**src/rtl/jmp_pkg.sv**
```systemverilog
// jmp_pkg
// Shared definitions for the jump/branch resolve slice:
//   - funct3 encodings for JAL/JALR and the six conditional branches
//   - control part of a branch-queue entry (valid, type, prediction)
//   - helpers classifying jump codes and evaluating branch outcome
// No ports (package).
package jmp_pkg;

  localparam logic [2:0] F3_BEQ  = 3'b000;
  localparam logic [2:0] F3_BNE  = 3'b001;
  localparam logic [2:0] F3_JAL  = 3'b010;
  localparam logic [2:0] F3_JALR = 3'b011;
  localparam logic [2:0] F3_BLT  = 3'b100;
  localparam logic [2:0] F3_BGE  = 3'b101;
  localparam logic [2:0] F3_BLTU = 3'b110;
  localparam logic [2:0] F3_BGEU = 3'b111;

  // Width of a register index (rd / rs fields).
  localparam int REG_IDX_W = 5;

  // Control fields of one queued conditional branch. The address fields
  // (target, fall-through) depend on XLEN and live in the queue itself.
  typedef struct packed {
    logic       valid;
    logic [2:0] br_type;
    logic       pred;
  } br_ctrl_t;

  // True for the two unconditional jump encodings.
  function automatic logic is_jump_code(input logic [2:0] f3);
    return (f3 == F3_JAL) || (f3 == F3_JALR);
  endfunction

  // Branch outcome from the ALU flags. alu_lt already carries the signed
  // or unsigned comparison matching the branch type. Jump codes never
  // reach the queue as valid entries, so they evaluate as not taken.
  function automatic logic br_taken(input logic [2:0] f3,
                                    input logic       zero,
                                    input logic       lt);
    logic taken_v;
    case (f3)
      F3_BEQ:  taken_v = zero;
      F3_BNE:  taken_v = ~zero;
      F3_BLT:  taken_v = lt;
      F3_BLTU: taken_v = lt;
      F3_BGE:  taken_v = ~lt;
      F3_BGEU: taken_v = ~lt;
      default: taken_v = 1'b0;
    endcase
    return taken_v;
  endfunction

endpackage

```
**src/rtl/branch_queue.sv**
```systemverilog
// branch_queue
// Shift register carrying decoded conditional branches from decode to the
// cycle in which their ALU flags are valid. Entry 0 is written from decode
// every clock; entries move one step toward index DEPTH-1 each clock; only
// entry DEPTH-1 (the oldest) is presented for resolution.
// Ports:
//   clock, reset      clock and synchronous active-high reset
//   flush             clear every valid bit on this clock (mispredict)
//   enq_ctrl/tgt/ft   decode-stage entry (valid already qualified)
//   old_ctrl/tgt/ft   oldest entry, evaluated by the top level
//   any_valid         at least one queued entry is valid
module branch_queue
  import jmp_pkg::*;
#(
  parameter int DEPTH = 2,
  parameter int XLEN  = 32
) (
  input  logic            clock,
  input  logic            reset,
  input  logic            flush,
  input  br_ctrl_t        enq_ctrl,
  input  logic [XLEN-1:0] enq_tgt,
  input  logic [XLEN-1:0] enq_ft,
  output br_ctrl_t        old_ctrl,
  output logic [XLEN-1:0] old_tgt,
  output logic [XLEN-1:0] old_ft,
  output logic            any_valid
);

  br_ctrl_t        ctrl_r [DEPTH];
  logic [XLEN-1:0] tgt_r  [DEPTH];
  logic [XLEN-1:0] ft_r   [DEPTH];
  logic            any_valid_s;

  // Queue storage: load entry 0, shift the rest, drop all valids on flush.
  always_ff @(posedge clock) begin
    if (reset) begin
      for (int i = 0; i < DEPTH; i++) begin
        ctrl_r[i] <= '{valid: 1'b0, br_type: 3'b000, pred: 1'b0};
        tgt_r[i]  <= {XLEN{1'b0}};
        ft_r[i]   <= {XLEN{1'b0}};
      end
    end else begin
      ctrl_r[0] <= enq_ctrl;
      tgt_r[0]  <= enq_tgt;
      ft_r[0]   <= enq_ft;
      for (int i = 1; i < DEPTH; i++) begin
        ctrl_r[i] <= ctrl_r[i-1];
        tgt_r[i]  <= tgt_r[i-1];
        ft_r[i]   <= ft_r[i-1];
      end
      // A mispredict squashes everything younger than the resolving
      // branch; the resolving branch itself leaves the queue anyway.
      if (flush) begin
        for (int i = 0; i < DEPTH; i++) begin
          ctrl_r[i].valid <= 1'b0;
        end
      end
    end
  end

  // OR-reduce the valid bits for the jump hazard check.
  always_comb begin
    any_valid_s = 1'b0;
    for (int i = 0; i < DEPTH; i++) begin
      any_valid_s = any_valid_s | ctrl_r[i].valid;
    end
  end

  assign old_ctrl  = ctrl_r[DEPTH-1];
  assign old_tgt   = tgt_r[DEPTH-1];
  assign old_ft    = ft_r[DEPTH-1];
  assign any_valid = any_valid_s;

endmodule

```
**src/rtl/jump_resolve_unit.sv**
```systemverilog
// jump_resolve_unit
// Resolves JAL/JALR in decode and conditional branches RESOLVE_DEPTH cycles
// later when the ALU flags arrive. Optional static prediction redirects
// backward branches at decode; a wrong guess (in either direction) is
// repaired at resolve time and younger queued branches are squashed.
// Ports:
//   clock, reset                 clock, synchronous active-high reset
//   stall_in                     decode entry is enqueued as a bubble
//   new_jmp, jmp_type, jal_rs    decode jump/branch info (funct3, JALR rs1)
//   bus_j, imm, pc               jump base, signed offset, decode PC
//   prev_rd                      in-flight rd indices, entry 0 youngest
//   alu_zero, alu_lt             ALU flags for the oldest queued branch
//   new_pc, ctrl_fetch           combinational fetch redirect
//   flush_branch, flush_jal      registered: a redirect happened last cycle
//   halt                         combinational stall request
//   branch_cnt, mispredict_cnt   saturating statistics
module jump_resolve_unit
  import jmp_pkg::*;
#(
  parameter int XLEN          = 32,
  parameter int RESOLVE_DEPTH = 2,
  parameter int HAZ_DEPTH     = 2,
  parameter int PC_OFFSET     = 8,
  parameter bit PREDICT       = 1'b0,
  parameter int CNT_W         = 16
) (
  input  logic                           clock,
  input  logic                           reset,
  input  logic                           stall_in,
  input  logic                           new_jmp,
  input  logic [2:0]                     jmp_type,
  input  logic [REG_IDX_W-1:0]           jal_rs,
  input  logic [XLEN-1:0]                bus_j,
  input  logic [XLEN-1:0]                imm,
  input  logic [XLEN-1:0]                pc,
  input  logic [REG_IDX_W*HAZ_DEPTH-1:0] prev_rd,
  input  logic                           alu_zero,
  input  logic                           alu_lt,
  output logic [XLEN-1:0]                new_pc,
  output logic                           ctrl_fetch,
  output logic                           flush_branch,
  output logic                           flush_jal,
  output logic                           halt,
  output logic [CNT_W-1:0]               branch_cnt,
  output logic [CNT_W-1:0]               mispredict_cnt
);

  localparam logic [XLEN-1:0]  PC_OFF_V    = XLEN'(PC_OFFSET);
  localparam logic [XLEN-1:0]  INSN_STEP_V = XLEN'(32'd4);
  localparam logic [CNT_W-1:0] CNT_MAX     = {CNT_W{1'b1}};
  localparam logic [CNT_W-1:0] CNT_ONE     = CNT_W'(1'b1);

  // Decode-side signals
  logic            jal_dec_s;
  logic            is_br_s;
  logic [XLEN-1:0] pc_base_s;
  logic [XLEN-1:0] br_tgt_s;
  logic [XLEN-1:0] br_ft_s;
  logic [XLEN-1:0] jal_tgt_s;
  logic            pred_s;
  br_ctrl_t        enq_ctrl_s;

  // Resolve-side signals
  br_ctrl_t        old_ctrl_s;
  logic [XLEN-1:0] old_tgt_s;
  logic [XLEN-1:0] old_ft_s;
  logic            any_valid_s;
  logic            taken_s;
  logic            mispredict_s;
  logic            resolve_redirect_s;

  // Hazard and redirect selection
  logic            rd_hit_s;
  logic            halt_s;
  logic            jal_redirect_s;
  logic            pred_redirect_s;
  logic            ctrl_fetch_s;
  logic [XLEN-1:0] new_pc_s;

  // Registered state
  logic             flush_branch_r;
  logic             flush_jal_r;
  logic [CNT_W-1:0] branch_cnt_r;
  logic [CNT_W-1:0] mispredict_cnt_r;

  // ---------------------------------------------------------------------
  // Decode: classify and compute the candidate addresses. The decode PC
  // runs PC_OFFSET ahead of the instruction, so both the branch target
  // and the fall-through are rebased onto the instruction address.
  // ---------------------------------------------------------------------
  assign jal_dec_s = new_jmp & is_jump_code(jmp_type);
  assign is_br_s   = new_jmp & ~jal_dec_s;
  assign pc_base_s = pc - PC_OFF_V;
  assign br_tgt_s  = imm + pc_base_s;
  assign br_ft_s   = pc_base_s + INSN_STEP_V;
  assign jal_tgt_s = imm + bus_j;

  // Static backward-taken: a negative offset is guessed taken.
  assign pred_s = PREDICT & imm[XLEN-1];

  // The decode branch is dropped when stalled or when an older branch
  // is redirecting fetch this very cycle.
  assign enq_ctrl_s = '{valid:   is_br_s & ~stall_in & ~resolve_redirect_s,
                        br_type: jmp_type,
                        pred:    pred_s};

  branch_queue #(
    .DEPTH (RESOLVE_DEPTH),
    .XLEN  (XLEN)
  ) u_branch_queue (
    .clock     (clock),
    .reset     (reset),
    .flush     (resolve_redirect_s),
    .enq_ctrl  (enq_ctrl_s),
    .enq_tgt   (br_tgt_s),
    .enq_ft    (br_ft_s),
    .old_ctrl  (old_ctrl_s),
    .old_tgt   (old_tgt_s),
    .old_ft    (old_ft_s),
    .any_valid (any_valid_s)
  );

  // ---------------------------------------------------------------------
  // Resolve: only the oldest entry sees valid ALU flags.
  // ---------------------------------------------------------------------
  assign taken_s            = br_taken(old_ctrl_s.br_type, alu_zero, alu_lt);
  assign mispredict_s       = old_ctrl_s.valid & (taken_s != old_ctrl_s.pred);
  assign resolve_redirect_s = mispredict_s;

  // JALR source register matched against every in-flight destination.
  always_comb begin
    rd_hit_s = 1'b0;
    for (int i = 0; i < HAZ_DEPTH; i++) begin
      if (prev_rd[i*REG_IDX_W +: REG_IDX_W] == jal_rs) begin
        rd_hit_s = 1'b1;
      end else begin
        rd_hit_s = rd_hit_s;
      end
    end
  end

  // A jump waits while any unresolved branch could still redirect ahead
  // of it, or while its JALR base register is still being produced
  // (x0 is hard-wired and never a hazard).
  assign halt_s = jal_dec_s &
                  (any_valid_s |
                   ((jmp_type == F3_JALR) & (jal_rs != 5'd0) & rd_hit_s));

  assign jal_redirect_s  = jal_dec_s & ~halt_s & ~resolve_redirect_s;
  assign pred_redirect_s = is_br_s & pred_s & ~stall_in & ~resolve_redirect_s;

  // Redirect priority: resolve > jump > predicted-taken > none.
  always_comb begin
    ctrl_fetch_s = 1'b0;
    new_pc_s     = {XLEN{1'b0}};
    if (resolve_redirect_s) begin
      ctrl_fetch_s = 1'b1;
      new_pc_s     = taken_s ? old_tgt_s : old_ft_s;
    end else if (jal_redirect_s) begin
      ctrl_fetch_s = 1'b1;
      new_pc_s     = jal_tgt_s;
    end else if (pred_redirect_s) begin
      ctrl_fetch_s = 1'b1;
      new_pc_s     = br_tgt_s;
    end else begin
      ctrl_fetch_s = 1'b0;
      new_pc_s     = {XLEN{1'b0}};
    end
  end

  // Flush flags tell the downstream stages a redirect happened last cycle.
  always_ff @(posedge clock) begin
    if (reset) begin
      flush_branch_r <= 1'b0;
      flush_jal_r    <= 1'b0;
    end else begin
      flush_branch_r <= resolve_redirect_s | pred_redirect_s;
      flush_jal_r    <= jal_redirect_s;
    end
  end

  // Saturating branch and mispredict statistics.
  always_ff @(posedge clock) begin
    if (reset) begin
      branch_cnt_r     <= {CNT_W{1'b0}};
      mispredict_cnt_r <= {CNT_W{1'b0}};
    end else begin
      if (old_ctrl_s.valid && (branch_cnt_r != CNT_MAX)) begin
        branch_cnt_r <= branch_cnt_r + CNT_ONE;
      end
      if (mispredict_s && (mispredict_cnt_r != CNT_MAX)) begin
        mispredict_cnt_r <= mispredict_cnt_r + CNT_ONE;
      end
    end
  end

  assign new_pc         = new_pc_s;
  assign ctrl_fetch     = ctrl_fetch_s;
  assign halt           = halt_s;
  assign flush_branch   = flush_branch_r;
  assign flush_jal      = flush_jal_r;
  assign branch_cnt     = branch_cnt_r;
  assign mispredict_cnt = mispredict_cnt_r;

endmodule

```
**config.mk**
```make
export PLATFORM = asap7
export DESIGN_NAME = jump_resolve_unit
export DESIGN_NICKNAME = d
export VERILOG_FILES = /design/src/rtl/jmp_pkg.sv /design/src/rtl/branch_queue.sv /design/src/rtl/jump_resolve_unit.sv
export SDC_FILE = /design/constraint.sdc
export NUM_CORES = 1
export LEC_CHECK = 0
export BUFFER_PORTS_ARGS = -buffer_cell BUFx2_ASAP7_75t_R
export CAP_MARGIN = 20
export CORE_MARGIN = 0.5
export CORE_UTILIZATION = 30
export CORNER = TC
export CTS_CLUSTER_SIZE = 20
export DETAILED_ROUTE_END_ITERATION = 8
export PLACE_DENSITY = 0.54
export SYNTH_ARGS = -nofsm -noshare
export SYNTH_HDL_FRONTEND = slang
export SYNTH_SLANG_ARGS = --single-unit
export TNS_END_PERCENT = 5
```
**constraint.sdc**
```tcl
# times in ps, capacitances in fF
create_clock -name clock -period 440 [get_ports clock]
set_clock_uncertainty 10 [all_clocks]
set_input_delay 66 -clock clock [delete_from_list [all_inputs] [get_ports clock]]
set_output_delay 66 -clock clock [all_outputs]
set_load 2 [all_outputs]
```
* Word-level counts from Yosys, hierarchy flattened
Memory sizes are Yosys's and may differ from the RTL's.
Cells that the tools add are included.
** Operators by class
- $add $sub $neg :: 6
- Equal/unequal tests :: 12
- Mux-type cells :: 22
- Bitwise gates (word level) :: 26
- Reductions and logical operators :: 7
** Operator list (number)
- two-way mux 32 bit :: 7
- adder 32 bit :: 2
- adder 16 x 1 -> 16 bit, second input constant :: 2
- adder 32 x 3 -> 32 bit, second input constant :: 1
- inequality test 16 bit, second input constant :: 2
- subtractor 32 x 4 -> 32 bit, second input constant :: 1
- equality test 3 bit, second input constant :: 4
- two-way mux 1 bit :: 12
- bitwise AND 1 bit :: 10
- equality test 5 bit :: 2
- two-way mux 5 bit :: 2
- OR 1 bit :: 10
- equality test 3 x 2 -> 1 bit, second input constant :: 2
- NOT 1 bit :: 6
- nonzero test 5 bit :: 1
- one-hot mux 1 bit (4 select lines) :: 1
- OR reduction 2 bit :: 2
- equality test 3 x 1 -> 1 bit, second input constant :: 1
- zero test 3 bit :: 1
- logical AND 1 bit :: 2
- logical OR 1 bit :: 1
- inequality test 1 bit :: 1
** Storage, ports and cells
- Flip-flop bits (word level) :: 34
- Memory bits (writable) :: 138
- Input port bits :: 120
- Output and inout bits :: 68
- Word-level logic and storage cells :: 80
- Memories :: 3
** Memory list
- u_branch_queue.ft_r :: words 2, bits a word 32, rd ports 2, clocked after Yosys merged registers in 0, write ports 2, RTL line branch_queue.sv:32 : logic [XLEN-1:0] ft_r [DEPTH];
- u_branch_queue.tgt_r :: words 2, bits a word 32, rd ports 2, clocked after Yosys merged registers in 0, write ports 2, RTL line branch_queue.sv:31 : logic [XLEN-1:0] tgt_r [DEPTH];
- u_branch_queue.ctrl_r :: words 2, bits a word 5, rd ports 2, clocked after Yosys merged registers in 0, write ports 2, RTL line branch_queue.sv:30 : br_ctrl_t ctrl_r [DEPTH];

* Logic depth before layout (Yosys ltp)
Gate-level depths: netlist of run 1.
- Depth in word-level cells :: 11
- Depth in mapped cells :: 13
- Gate-level depth less buffers :: 11

* Cells and area by module
From an unflattened synthesis of run 1, not the netlist that was laid out.
** Unflattened totals
- Cell total of the unflattened synthesis :: 1465
- Area, all modules :: 179.319 µm²
** By module, submodules not included
- jump_resolve_unit :: times used 1, cells an instance 1032, area each 116.086 µm²
- branch_queue :: times used 1, cells an instance 433, area each 63.233 µm²

* Worst setup path before layout of run 1
OpenSTA, ideal clock, no wires.
- Path type :: input to register
- From :: input pc[5]
- To :: memory u_branch_queue.tgt_r[0][20]
- Library setup time :: 17.3 ps
- Arrival :: 452.2 ps
- Required time :: 412.7 ps
- Setup slack :: -39.4 ps
- Cell stages on the path :: 13
- Cells stage by stage :: BUFx4f > OR5x1 > BUFx6f > OR4x1 > BUFx6f > BUFx3 > OA21x2 > OA21x2 > AO221x1 > OR2x2 > AO221x1 > XOR2x2 > AND2x2
** RTL lines
- from (decl) :: RTL line jump_resolve_unit.sv:35 : input logic [XLEN-1:0] pc,
- to (decl) :: RTL line branch_queue.sv:31

* Worst setup path after layout of run 1
- From :: input bus_j[0]
- To :: output new_pc[30]
** On the way
- Longest elaborated chain between the ends :: 3
** RTL lines
- from (decl) :: RTL line jump_resolve_unit.sv:33 : input logic [XLEN-1:0] bus_j,
- adder 32 bit :: RTL line jump_resolve_unit.sv:96 : assign jal_tgt_s = imm + bus_j;
- two-way mux 32 bit :: RTL line jump_resolve_unit.sv:159 : end else if (jal_redirect_s) begin
- two-way mux 32 bit :: RTL line jump_resolve_unit.sv:156 : if (resolve_redirect_s) begin
- to (decl) :: RTL line jump_resolve_unit.sv:39 : output logic [XLEN-1:0] new_pc,
Every way passes these cells.

==> reports/qor.yml, run 1 <==
synth_top_area_share_pct: 20.5
total_power_mw: 0.931
area_growth_pct: 25.4
htreeDepth: 3
grt_pass1_wl_mm: 5.76
routed_via_density: 6.89
rows: 82
peakVddDrop_mv: 1.80
drive_above_1_share_pct: 55.2
fin_cells: 1763
regArea_um2: 30.9
slowest_delay_ps: 36
cp-end-kind: "primary output"
synthTopCellsByArea: "DFFHQNx1 (21%), XNOR2x2 (8.8%), XOR2x2 (6.6%), AND2x2 (6.3%), NOR2x1 (4.9%)"
die_width_um: 23.4
worst_slew_pin_slew_ps: 130
leakage_nw: 168
gr-total-overflow: 0
dp_cells: 1748
drtIter0Drc: 275
fin_crit_sh_pct: 109
violations: "setup timing"
finalSetupViolCount: 17
io_pins: 188
start_util_pct: 30.4
crit_chain: "BUFx12f, AND2x4, FAx1, INVx1, MAJx2, AO221x1, NAND3x1, AO21x1, AND3x1, OA211x2, XNOR2x2, AO32x1, BUFx3"
syn_area_per_cell_um2: 0.123
clockRootBuffer: "BUFx8"
clock-sinks: 106
outcome: "finished, violations left"
async_flop_share_pct: 0
cap_viol_max_count: 0
place_congestion: 0.567
core_area_um2: 495
path_class: "in2out"
grt_start_max_net_pins: 49
p_per_area_nw_per_um2: 4930
clock.fmax_mhz: 2090
hold_class: "in2reg"
path_max_fanout: 2
finalMaxSlewViolations: 0
multi_input_area_um2: 110
vias: 12100
cts_tree: "built"
drc: 0
path_delay_family: "compound AO/OA/AOI/OAI gates"
antenna_cells: 0
synthCells: 1222
antenna_left: 0
hpwl_mm: 3.18
clk_pin_slew_ps: 19
slowest_stage: "AO221x1"
setup_ws_ps: -39.0
port_buffers: 187
clock_latency_ps: 58
routed_wl_mm: 3.71
critPathLaunchType: "input pin"
avgRoutedWirePerCell_um: 2.10
hold_viol_final: 0
ys_ff_latch: 106
period_minus_slack_ps: 479
post-place-ws_ps: -56.4
nNetsFinal: 1718
cp.arrival_ps: 403
postLayoutCoreUtil_pct: 38.1
required_ps: 364
ys_seq_area_share_pct: 20.5
cts_buffer_depth: 2
fillers: 2492
yosysWarnings: 1
die_y_um: 23.4
grt_usage_pct: 8.17
synth_common_cells: "AND2x2 (109), DFFHQNx1 (106), NOR2x1 (85), XNOR2x2 (83), INVx1 (79)"
synth_most_common_cell: "AND2x2"
synth_flop_cell: "DFFHQNx1"
synth_area_leader_cell: "DFFHQNx1"
dieArea_um2: 548
fin_hold_ws_ps: 20.2
path_buf_inv: 3
syn_nets: 1344
synth_area_um2: 151
cts-buffers-inserted: 9
synthDistinctLibCells: 42
firstDrtPassIters: 4
rsz0062_at_grt: "true"
max-slew-margin-rel_pct: 59.4
grt_pass1_vias: 11600
==> what timing repair did <==
item / 4_1_cts / 5_1_grt
gates resized for setup: 22 / 3
setup endpoints to repair: 17 / 19
hold buffers: 0 / 0
pin swaps: 14 / 8
setup buffers: 0 / 1
==> worst paths after layout <==
kind	start	cells after the start	endpoint	slack, ps
worst max-delay path	bus_j[0]	13	new_pc[30]	-39
worst min-delay path	new_jmp	2	u_branch_queue.ctrl_r[0][4]	20
worst max register to register	branch_cnt[7]	9	branch_cnt[8]	41
worst min register to register	u_branch_queue.tgt_r[0][12]	1	u_branch_queue.tgt_r[0][44]	38
==> layer usage <==
layer	global-route usage [%]	share of wire, %	wire length [um]	vias to the layer above
M1	-	-	-	5043
M3	16.9	50	1840	444
M7	0	0	0	-
M4	1.96	6.4	238	119
M6	0	0	0	0
M2	17.9	40	1470	6533
M5	2.88	4.2	156	0
==> sequential cells by signal (all words and copies together), names as in the netlist <==
register               cells
u_branch_queue.tgt_r      64
branch_cnt                16
mispredict_cnt            16
u_branch_queue.ctrl_r      8
flush_branch               1
flush_jal                  1
==> kinds of logic (layout without fill, tap and decap cells) <==
family	after synthesis	in the layout	share of synthesized area [%]
adders and majority gates	39	39	3.50
buffers and inverters	150	527	6.15
AOI/OAI and AO/OA	318	318	25.9
DFF	106	106	20.5
xor gates and xnor gates	145	145	15.4
and+or+nand+nor	464	464	28.4
==> per-stage QoR <==
stage,setup TNS [ps],cell area (um^2)
after floorplan,-277,151
after global placement,-1289,186
after detailed placement,-1316,186
after CTS,-444,189
after global routing,-512,189
final,-337,189
==> cell usage in the layout, fill, tap and decap left out, types with 2 or more instances in the layout <==
master    instances
AND2x2          108
AND3x1           67
AND4x1           13
AND5x1            6
AO211x2           3
AO21x1           76
AO21x2            2
AO221x1          19
AO22x1            7
AO31x2            9
AO32x1           12
AOI211x1          9
AOI21x1          27
AOI221x1          2
BUFx2           173
BUFx3           243
BUFx6f           19
BUFx8             9
DFFHQNx1        106
FAx1              2
INVx1            78
MAJx2            37
NAND2x1          38
NAND3x1           5
NOR2x1           85
NOR3x1           10
OA211x2          27
OA21x2           43
OA221x2           3
OA22x2            2
OA31x2            6
OAI21x1          35
OAI22x1          35
OR2x2            47
OR3x1            48
OR4x1            24
OR5x1            11
XNOR2x2          83
XOR2x2           62
==> report_power, final <==
group	total [mW]	internal (mW)	switching (mW)
clock network	0.202	0.107	0.0951
registers	0.322	0.313	0.00943
logic	0.406	0.231	0.175
==> area by class of cell <==
cell class	count	share of cell area, %
Timing Repair Buffer	434	19.5
Clock inverter	1	0.0386
Sequential cell	106	16.4
Tap cell	164	2.53
Inverter	79	1.84
Clock buffer	13	1.25
Multi-Input combinational cell	966	58.5
(Power assumes the default switching activity.)
==> run 2, diff against run 1 <==
--- a/config.mk
+++ b/config.mk
@@ -5,6 +5,7 @@
 export SDC_FILE = /design/constraint.sdc
 export NUM_CORES = 1
 export LEC_CHECK = 0
+export ABC_AREA = 1
 export BUFFER_PORTS_ARGS = -buffer_cell BUFx2_ASAP7_75t_R
 export CAP_MARGIN = 20
 export CORE_MARGIN = 0.5
==> run 2 against run 1 <==
Effect of this change:
- the run still ends with setup timing unresolved
- power down 3.2%
- highest routed layer unchanged
- synthesized cell count up 7.9%
- first-iteration DRC count down 57%
- clock power up 4%
- area after synthesis down 1.5%
- final cell count up 3.2%
- sequential share of layout area up 0.53 points
- register-to-register slack worse by 9.7 ps
- flip-flop and latch count unchanged
==> reports/qor.yml, run 2 <==
synthCells: 1319  # +7.9%
cap_viol_max_count: 0  # unchanged
dieArea_um2: 540  # -1.4%
start_util_pct: 30.2  # -0.22 points
finalMaxSlewViolations: 0  # unchanged
cts_buffer_depth: 2  # unchanged
syn_nets: 1441  # +7.2%
hold_viol_final: 0  # unchanged
synth_most_common_cell: "INVx1"
leakage_nw: 153  # -9.2%
fin_crit_sh_pct: 105  # -4.3 points
critPathLaunchType: "input pin"
ys_ff_latch: 106  # unchanged
synth_common_cells: "INVx1 (206), NOR2x1 (159), NAND2x1 (117), DFFHQNx1 (106), OAI21x1 (93)"
worst_slew_pin_slew_ps: 105  # -24.5 ps
synthDistinctLibCells: 40  # -4.8%
drive_above_1_share_pct: 40.2  # -15 points
required_ps: 364  # about the same
io_pins: 188  # unchanged
path_max_fanout: 3  # +1
grt_usage_pct: 8.06  # -0.11 points
place_congestion: 0.561  # -0.97%
clock_latency_ps: 59  # about the same
rows: 82  # unchanged
clock-sinks: 106  # unchanged
multi_input_area_um2: 106  # -4.2%
synth_flop_cell: "DFFHQNx1"
drc: 0  # unchanged
avgRoutedWirePerCell_um: 1.94  # -7.9%
final_common_cell: "INVx1"
hpwl_mm: 3.17  # -0.31%
hold_class: "in2reg"
final_cell_mix: "INVx1 (205), BUFx2 (175), BUFx3 (164)"
p_per_area_nw_per_um2: 4930  # about the same
syn_area_per_cell_um2: 0.112  # -8.7%
period_minus_slack_ps: 460  # -19.0 ps
rsz0062_at_grt: "true"
r2r-start: "mispredict_cnt[0]"
clock.fmax_mhz: 2170  # +4.1%
firstDrtPassIters: 2  # -2
top_register: "u_branch_queue.tgt_r"
antenna_left: 0  # unchanged
port_buffers: 187  # unchanged
cp.arrival_ps: 384  # -19 ps
htreeDepth: 3  # unchanged
die_width_um: 23.2  # -0.70%
setup_ws_ps: -20.0  # +19.0 ps
synth_top_area_share_pct: 20.8  # +0.30 points
yosysWarnings: 1  # unchanged
die_y_um: 23.2  # -0.70%
peakVddDrop_mv: 1.92  # +6.7%
path_class: "in2out"
gr-total-overflow: 0  # unchanged
grt_pass1_vias: 11100  # -4.8%
cp-end-kind: "primary output"
setup-tns-final_ps: -131  # +206 ps
ys_seq_area_share_pct: 20.8  # +0.30 points
vias: 11600  # -4.7%
max-slew-margin-rel_pct: 67.1  # +7.7 points
grt_pass1_wl_mm: 5.44  # -5.6%
clockRootBuffer: "BUFx8"
outcome: "finished, violations left"
total_power_mw: 0.901  # -3.2%
synthTopCellsByArea: "DFFHQNx1 (21%), NOR2x1 (9.4%), OAI21x1 (7.3%), AOI21x1 (7.2%), XOR2x2 (6.9%)"
hold_start: "jmp_type[0]"
largest_reg_flops: 64  # unchanged
cts-buffers-inserted: 9  # unchanged
cts_hold_buf: 0  # unchanged
area_growth_pct: 23.3
routed_wl_mm: 3.52  # -4.9%
synth_area_um2: 148  # -1.5%
drtIter0Drc: 117  # -57%
cts_tree: "built"
core_area_um2: 491  # -0.72%
synth_area_leader_cell: "DFFHQNx1"
clk_pin_slew_ps: 23  # +4 ps
violations: "setup timing"
critPathLaunch: "bus_j[0]"
fillers: 2471  # -0.84%
grt_start_max_net_pins: 31  # -37%
nNetsFinal: 1772  # +3.1%
regArea_um2: 30.9  # unchanged
reg2reg_slack_ps: 32  # -10 ps
async_flop_share_pct: 0  # unchanged
finalSetupViolCount: 9  # -8
antenna_cells: 0  # unchanged
routed_via_density: 6.36  # -7.6%
-- run 2: changes by cell type after synthesis, moves of 58 or more --
| cell | previous run | this run |
|---|---|---|
| NAND2x1 | 38 | 117 |
| AOI21x1 | 27 | 91 |
| INVx1 | 79 | 206 |
| XNOR2x2 | 83 | 23 |
| OAI21x1 | 35 | 93 |
| NOR2x1 | 85 | 159 |
-- run 2: layer usage --
layer	wire, um	up-vias	track usage, %
M1	-	4889	-
M2	1470	6110	18.8
M3	1700	438	16.4
M4	200	133	1.54
M5	150	0	2.34
M6	0	0	0
M7	0	-	0
-- run 2: path summary, 6_finish.rpt --
check,endpoint,depth (start not counted)
worst min-delay path,u_branch_queue.ctrl_r[0][1],3
worst min register to register,u_branch_queue.tgt_r[0][49],1
worst max register to register,mispredict_cnt[11],11
worst max-delay path,new_pc[22],14
-- run 2: layout make-up --
cell class | count | area share [%]
multi-input combinational | 969 | 57.9
timing repair buffer | 348 | 15.7
clock buffer | 11 | 1.16
tap | 164 | 2.62
sequential | 106 | 16.9
clock inverter | 5 | 0.502
inverter | 216 | 5.27
-- run 2: logic make-up (layout without fill, tap and decap cells) --
group,after synthesis,in the layout,share of synthesized area (%)
XOR/XNOR,91,91,9.88
buffers and inverters,244,580,7.92
AND/OR/NAND/NOR,511,511,33.8
flip-flops,106,106,20.8
adder cells (fa/ha/maj),7,7,0.718
AO/OA/AOI/OAI,360,360,26.8
-- run 2: worst max-delay path: stages --
cell and delay, ps:
BUFx12f 13, NAND2x2 12, INVx2 10, FAx1 30, NOR2x1 24, OA21x2 29, AO21x2 29, AO21x1 26
AO21x2 29, AOI21x1 24, BUFx3 25, XOR2x2 27, OAI22x1 12, BUFx3 25
-- run 2: stage by stage --
step                      cells  util (%)  hold slack (ps)  setup slack [ps]  instance area [um^2]
after floorplan            1319         -             38.9              12.4                   148
after global placement     1793      36.3             38.9             -46.5                   178
after detailed placement   1793      36.3             39.1             -51.0                   178
after CTS                  1813      37.1             13.2             -20.5                   182
after global routing       1819      37.2             12.9             -30.1                   183
final                      1819      37.2             14.6             -20.0                   183
-- run 2: what timing repair did --
| item | 4_1_cts | 5_1_grt |
|---|---|---|
| setup buffers | 4 | 6 |
| endpoints found under the setup margin | 12 | 11 |
| resized for setup | 22 | 1 |
| pin swaps | 15 | 13 |
-- run 2: power breakdown --
group / switching [mW] / internal [mW] / leakage [nW] / total (mW)
sequential: 0.00719 / 0.307 / 23.7 / 0.314
clock: 0.106 / 0.104 / 3.60 / 0.210
combinational: 0.196 / 0.181 / 126 / 0.377
==> run 3, diff against run 2 <==
--- a/config.mk
+++ b/config.mk
@@ -9,11 +9,11 @@
 export BUFFER_PORTS_ARGS = -buffer_cell BUFx2_ASAP7_75t_R
 export CAP_MARGIN = 20
 export CORE_MARGIN = 0.5
-export CORE_UTILIZATION = 30
+export CORE_UTILIZATION = 50
 export CORNER = TC
 export CTS_CLUSTER_SIZE = 20
 export DETAILED_ROUTE_END_ITERATION = 8
-export PLACE_DENSITY = 0.54
+export PLACE_DENSITY = 0.79
 export SYNTH_ARGS = -nofsm -noshare
 export SYNTH_HDL_FRONTEND = slang
 export SYNTH_SLANG_ARGS = --single-unit
==> run 3 against run 2 <==
Effect of this change:
- the flow still finishes with violations (setup timing)
- clock power down 9.5%
- clock-buffer cell count up 1
- register-to-register slack worse by 5 ps
- first-iteration DRC count up 26%
- critical path depth unchanged
- utilization up 23 points
- power down 3.9%
- final area down 3.3%
- sequential share of layout area up 0.58 points
- setup slack better by 4.4 ps
- critical endpoint is now new_pc[26]
- largest power group unchanged
- highest routed layer unchanged
==> reports/qor.yml, run 3 (synthesized netlist as in run 2, its figures left out) <==
clock_latency_ps: 68  # +9 ps
fillers: 1571  # -36%
switching_share_pct: 34.9  # +0.61 points
rows: 63  # -23%
area_growth_pct: 19.1
hpwl_mm: 2.74  # -14%
leakage_nw: 145  # -5.0%
fin_crit_sh_pct: 104  # -0.99 points
final_common_cell: "INVx1"
port_buffers: 187  # unchanged
top_register: "u_branch_queue.tgt_r"
seqPwrFrac_pct: 36.2  # +1.3 points
p_per_area_nw_per_um2: 4900  # -0.59%
post-place-ws_ps: -40.4  # +10.6 ps
power_switching_mw: 0.303  # -2.2%
slowest_delay_ps: 34  # +4 ps
hold_viol_final: 0  # unchanged
path_max_fanout: 3  # unchanged
internal-power_mw: 0.564  # -4.8%
start_util_pct: 50.8  # +21 points
core_area_um2: 292  # -41%
die_y_um: 18.2  # -22%
place_congestion: 0.624  # +11%
required_ps: 364  # about the same
cts_tree: "built"
violations: "setup timing"
clock-sinks: 106  # unchanged
worstHoldPathCells: 3  # unchanged
p_comb_share_pct: 41.9  # about the same
die_width_um: 18.2  # -22%
largest_reg_flops: 64  # unchanged
worst_slew_pin_slew_ps: 233  # +128 ps
drive_above_1_share_pct: 38.4  # -1.8 points
antenna_cells: 0  # unchanged
max-slew-margin-rel_pct: 27.2  # -40 points
grt_usage_pct: 11.4  # +3.3 points
cp.arrival_ps: 380  # -4 ps
final_cell_mix: "INVx1 (204), BUFx2 (176), NOR2x1 (159)"
total_power_mw: 0.866  # -3.9%
hold_start: "jmp_type[0]"
cp-end-kind: "primary output"
min_to: "u_branch_queue.ctrl_r[0][1]"
hold_class: "in2reg"
routed_via_density: 6.65  # +4.6%
crit_chain: "BUFx12f, NAND2x2, INVx2, FAx1, NOR2x1, OA21x2, AO21x2, AO21x1, AO21x2, AOI21x1, OAI21x1, XOR2x2, AO21x1, BUFx3"
period_minus_slack_ps: 456  # -4.35 ps
path_class: "in2out"
reg2reg_depth: 10  # -1
finalSetupViolCount: 5  # -4
rsz0062_at_grt: "true"
clk_pin_slew_ps: 32  # +9 ps
reg2reg_slack_ps: 26  # -5 ps
grt_start_max_net_pins: 77  # +150%
clock.fmax_mhz: 2190  # +0.96%
cts-buffers-inserted: 9  # unchanged
finalMaxSlewViolations: 0  # unchanged
outcome: "finished, violations left"
io_pins: 188  # unchanged
p_clk_share_pct: 21.9  # -1.4 points
avgRoutedWirePerCell_um: 1.77  # -8.6%
critPathLaunchType: "input pin"
gr-total-overflow: 0  # unchanged
setup-tns-final_ps: -52.7  # +78.5 ps
drtIter0Drc: 148  # +26%
r2r-start: "mispredict_cnt[1]"
timing.rr.end: "mispredict_cnt[0]"
drc: 0  # unchanged
cap_viol_max_count: 0  # unchanged
firstDrtPassIters: 4  # +2
grt_pass1_vias: 10800  # -1.8%
vias: 11500  # -0.48%
slowest_stage: "XOR2x2"
antenna_left: 0  # unchanged
grt_pass1_wl_mm: 4.86  # -11%
nNetsFinal: 1722  # -2.8%
routed_wl_mm: 3.06  # -13%
setup_ws_ps: -15.7  # +4.35 ps
clockRootBuffer: "BUFx4"
peakVddDrop_mv: 2.13  # +11%
cts_buffer_depth: 2  # unchanged
htreeDepth: 3  # unchanged
dieArea_um2: 332  # -38%
-- run 3: power groups by stage --
stage          clock, mW  sequential [mW]  combinational, mW
2_1_floorplan          0            0.325              0.273
3_3_place_gp           0            0.326              0.355
3_5_place_dp           0            0.326              0.358
4_1_cts            0.192            0.313              0.362
5_1_grt            0.200            0.314              0.379
6_report           0.190            0.313              0.363
-- run 3: worst max path at each step --
stage,from,end,slack (ps),cells past startpoint
detailed placement,imm[0],new_pc[24],-40,14
global placement,imm[0],new_pc[30],-36,14
CTS,bus_j[0],new_pc[26],-13,14
finish,bus_j[0],new_pc[26],-16,14
global route,bus_j[0],new_pc[30],-24,14
floorplan,imm[0],new_pc[26],12,12
-- run 3: area by class of cell --
cell class,instances,area [um^2],area share (%)
multi-input cells,969,106,59.9
flip-flops and latches,106,30.9,17.5
repair buffers,298,24.0,13.6
inverters,216,9.65,5.46
well taps,126,3.67,2.08
clock buffers,12,1.76,0.998
clock inverters,4,0.933,0.528
-- run 3: metal layers --
layer,GRT usage [%],vias to the layer above,wire [um]
M7,0,-,0
M6,0,0,0
M5,3.34,0,135
M4,1.50,159,298
M3,24.1,585,1530
M2,26.0,5981,1100
M1,-,4789,-
-- run 3: through the flow --
step,instances,util [%],hold WS (ps),cell area (um^2)
3_3_place_gp,1708,59.2,38.8,173
5_1_grt,1731,60.5,0.828,177
6_report,1731,60.5,5.76,177
3_5_place_dp,1708,59.2,39.2,173
4_1_cts,1729,60.4,1.63,176
2_1_floorplan,1319,-,38.9,148
-- run 3: repair_timing --
action | 4_1_cts | 5_1_grt
hold buffers | 0 | 1
pin swaps | 14 | 9
setup buffers | 5 | 1
hold endpoints to repair | 0 | 1
resized for setup | 17 | 7
setup endpoints to repair | 10 | 15
-- run 3: critical path: cells and delay by family --
kind / cells / cell delay, ps
simple gates: 2 / 32
buf+inv: 3 / 42
compound gates: 7 / 171
fa+ha+maj: 1 / 30
xor+xnor: 1 / 34
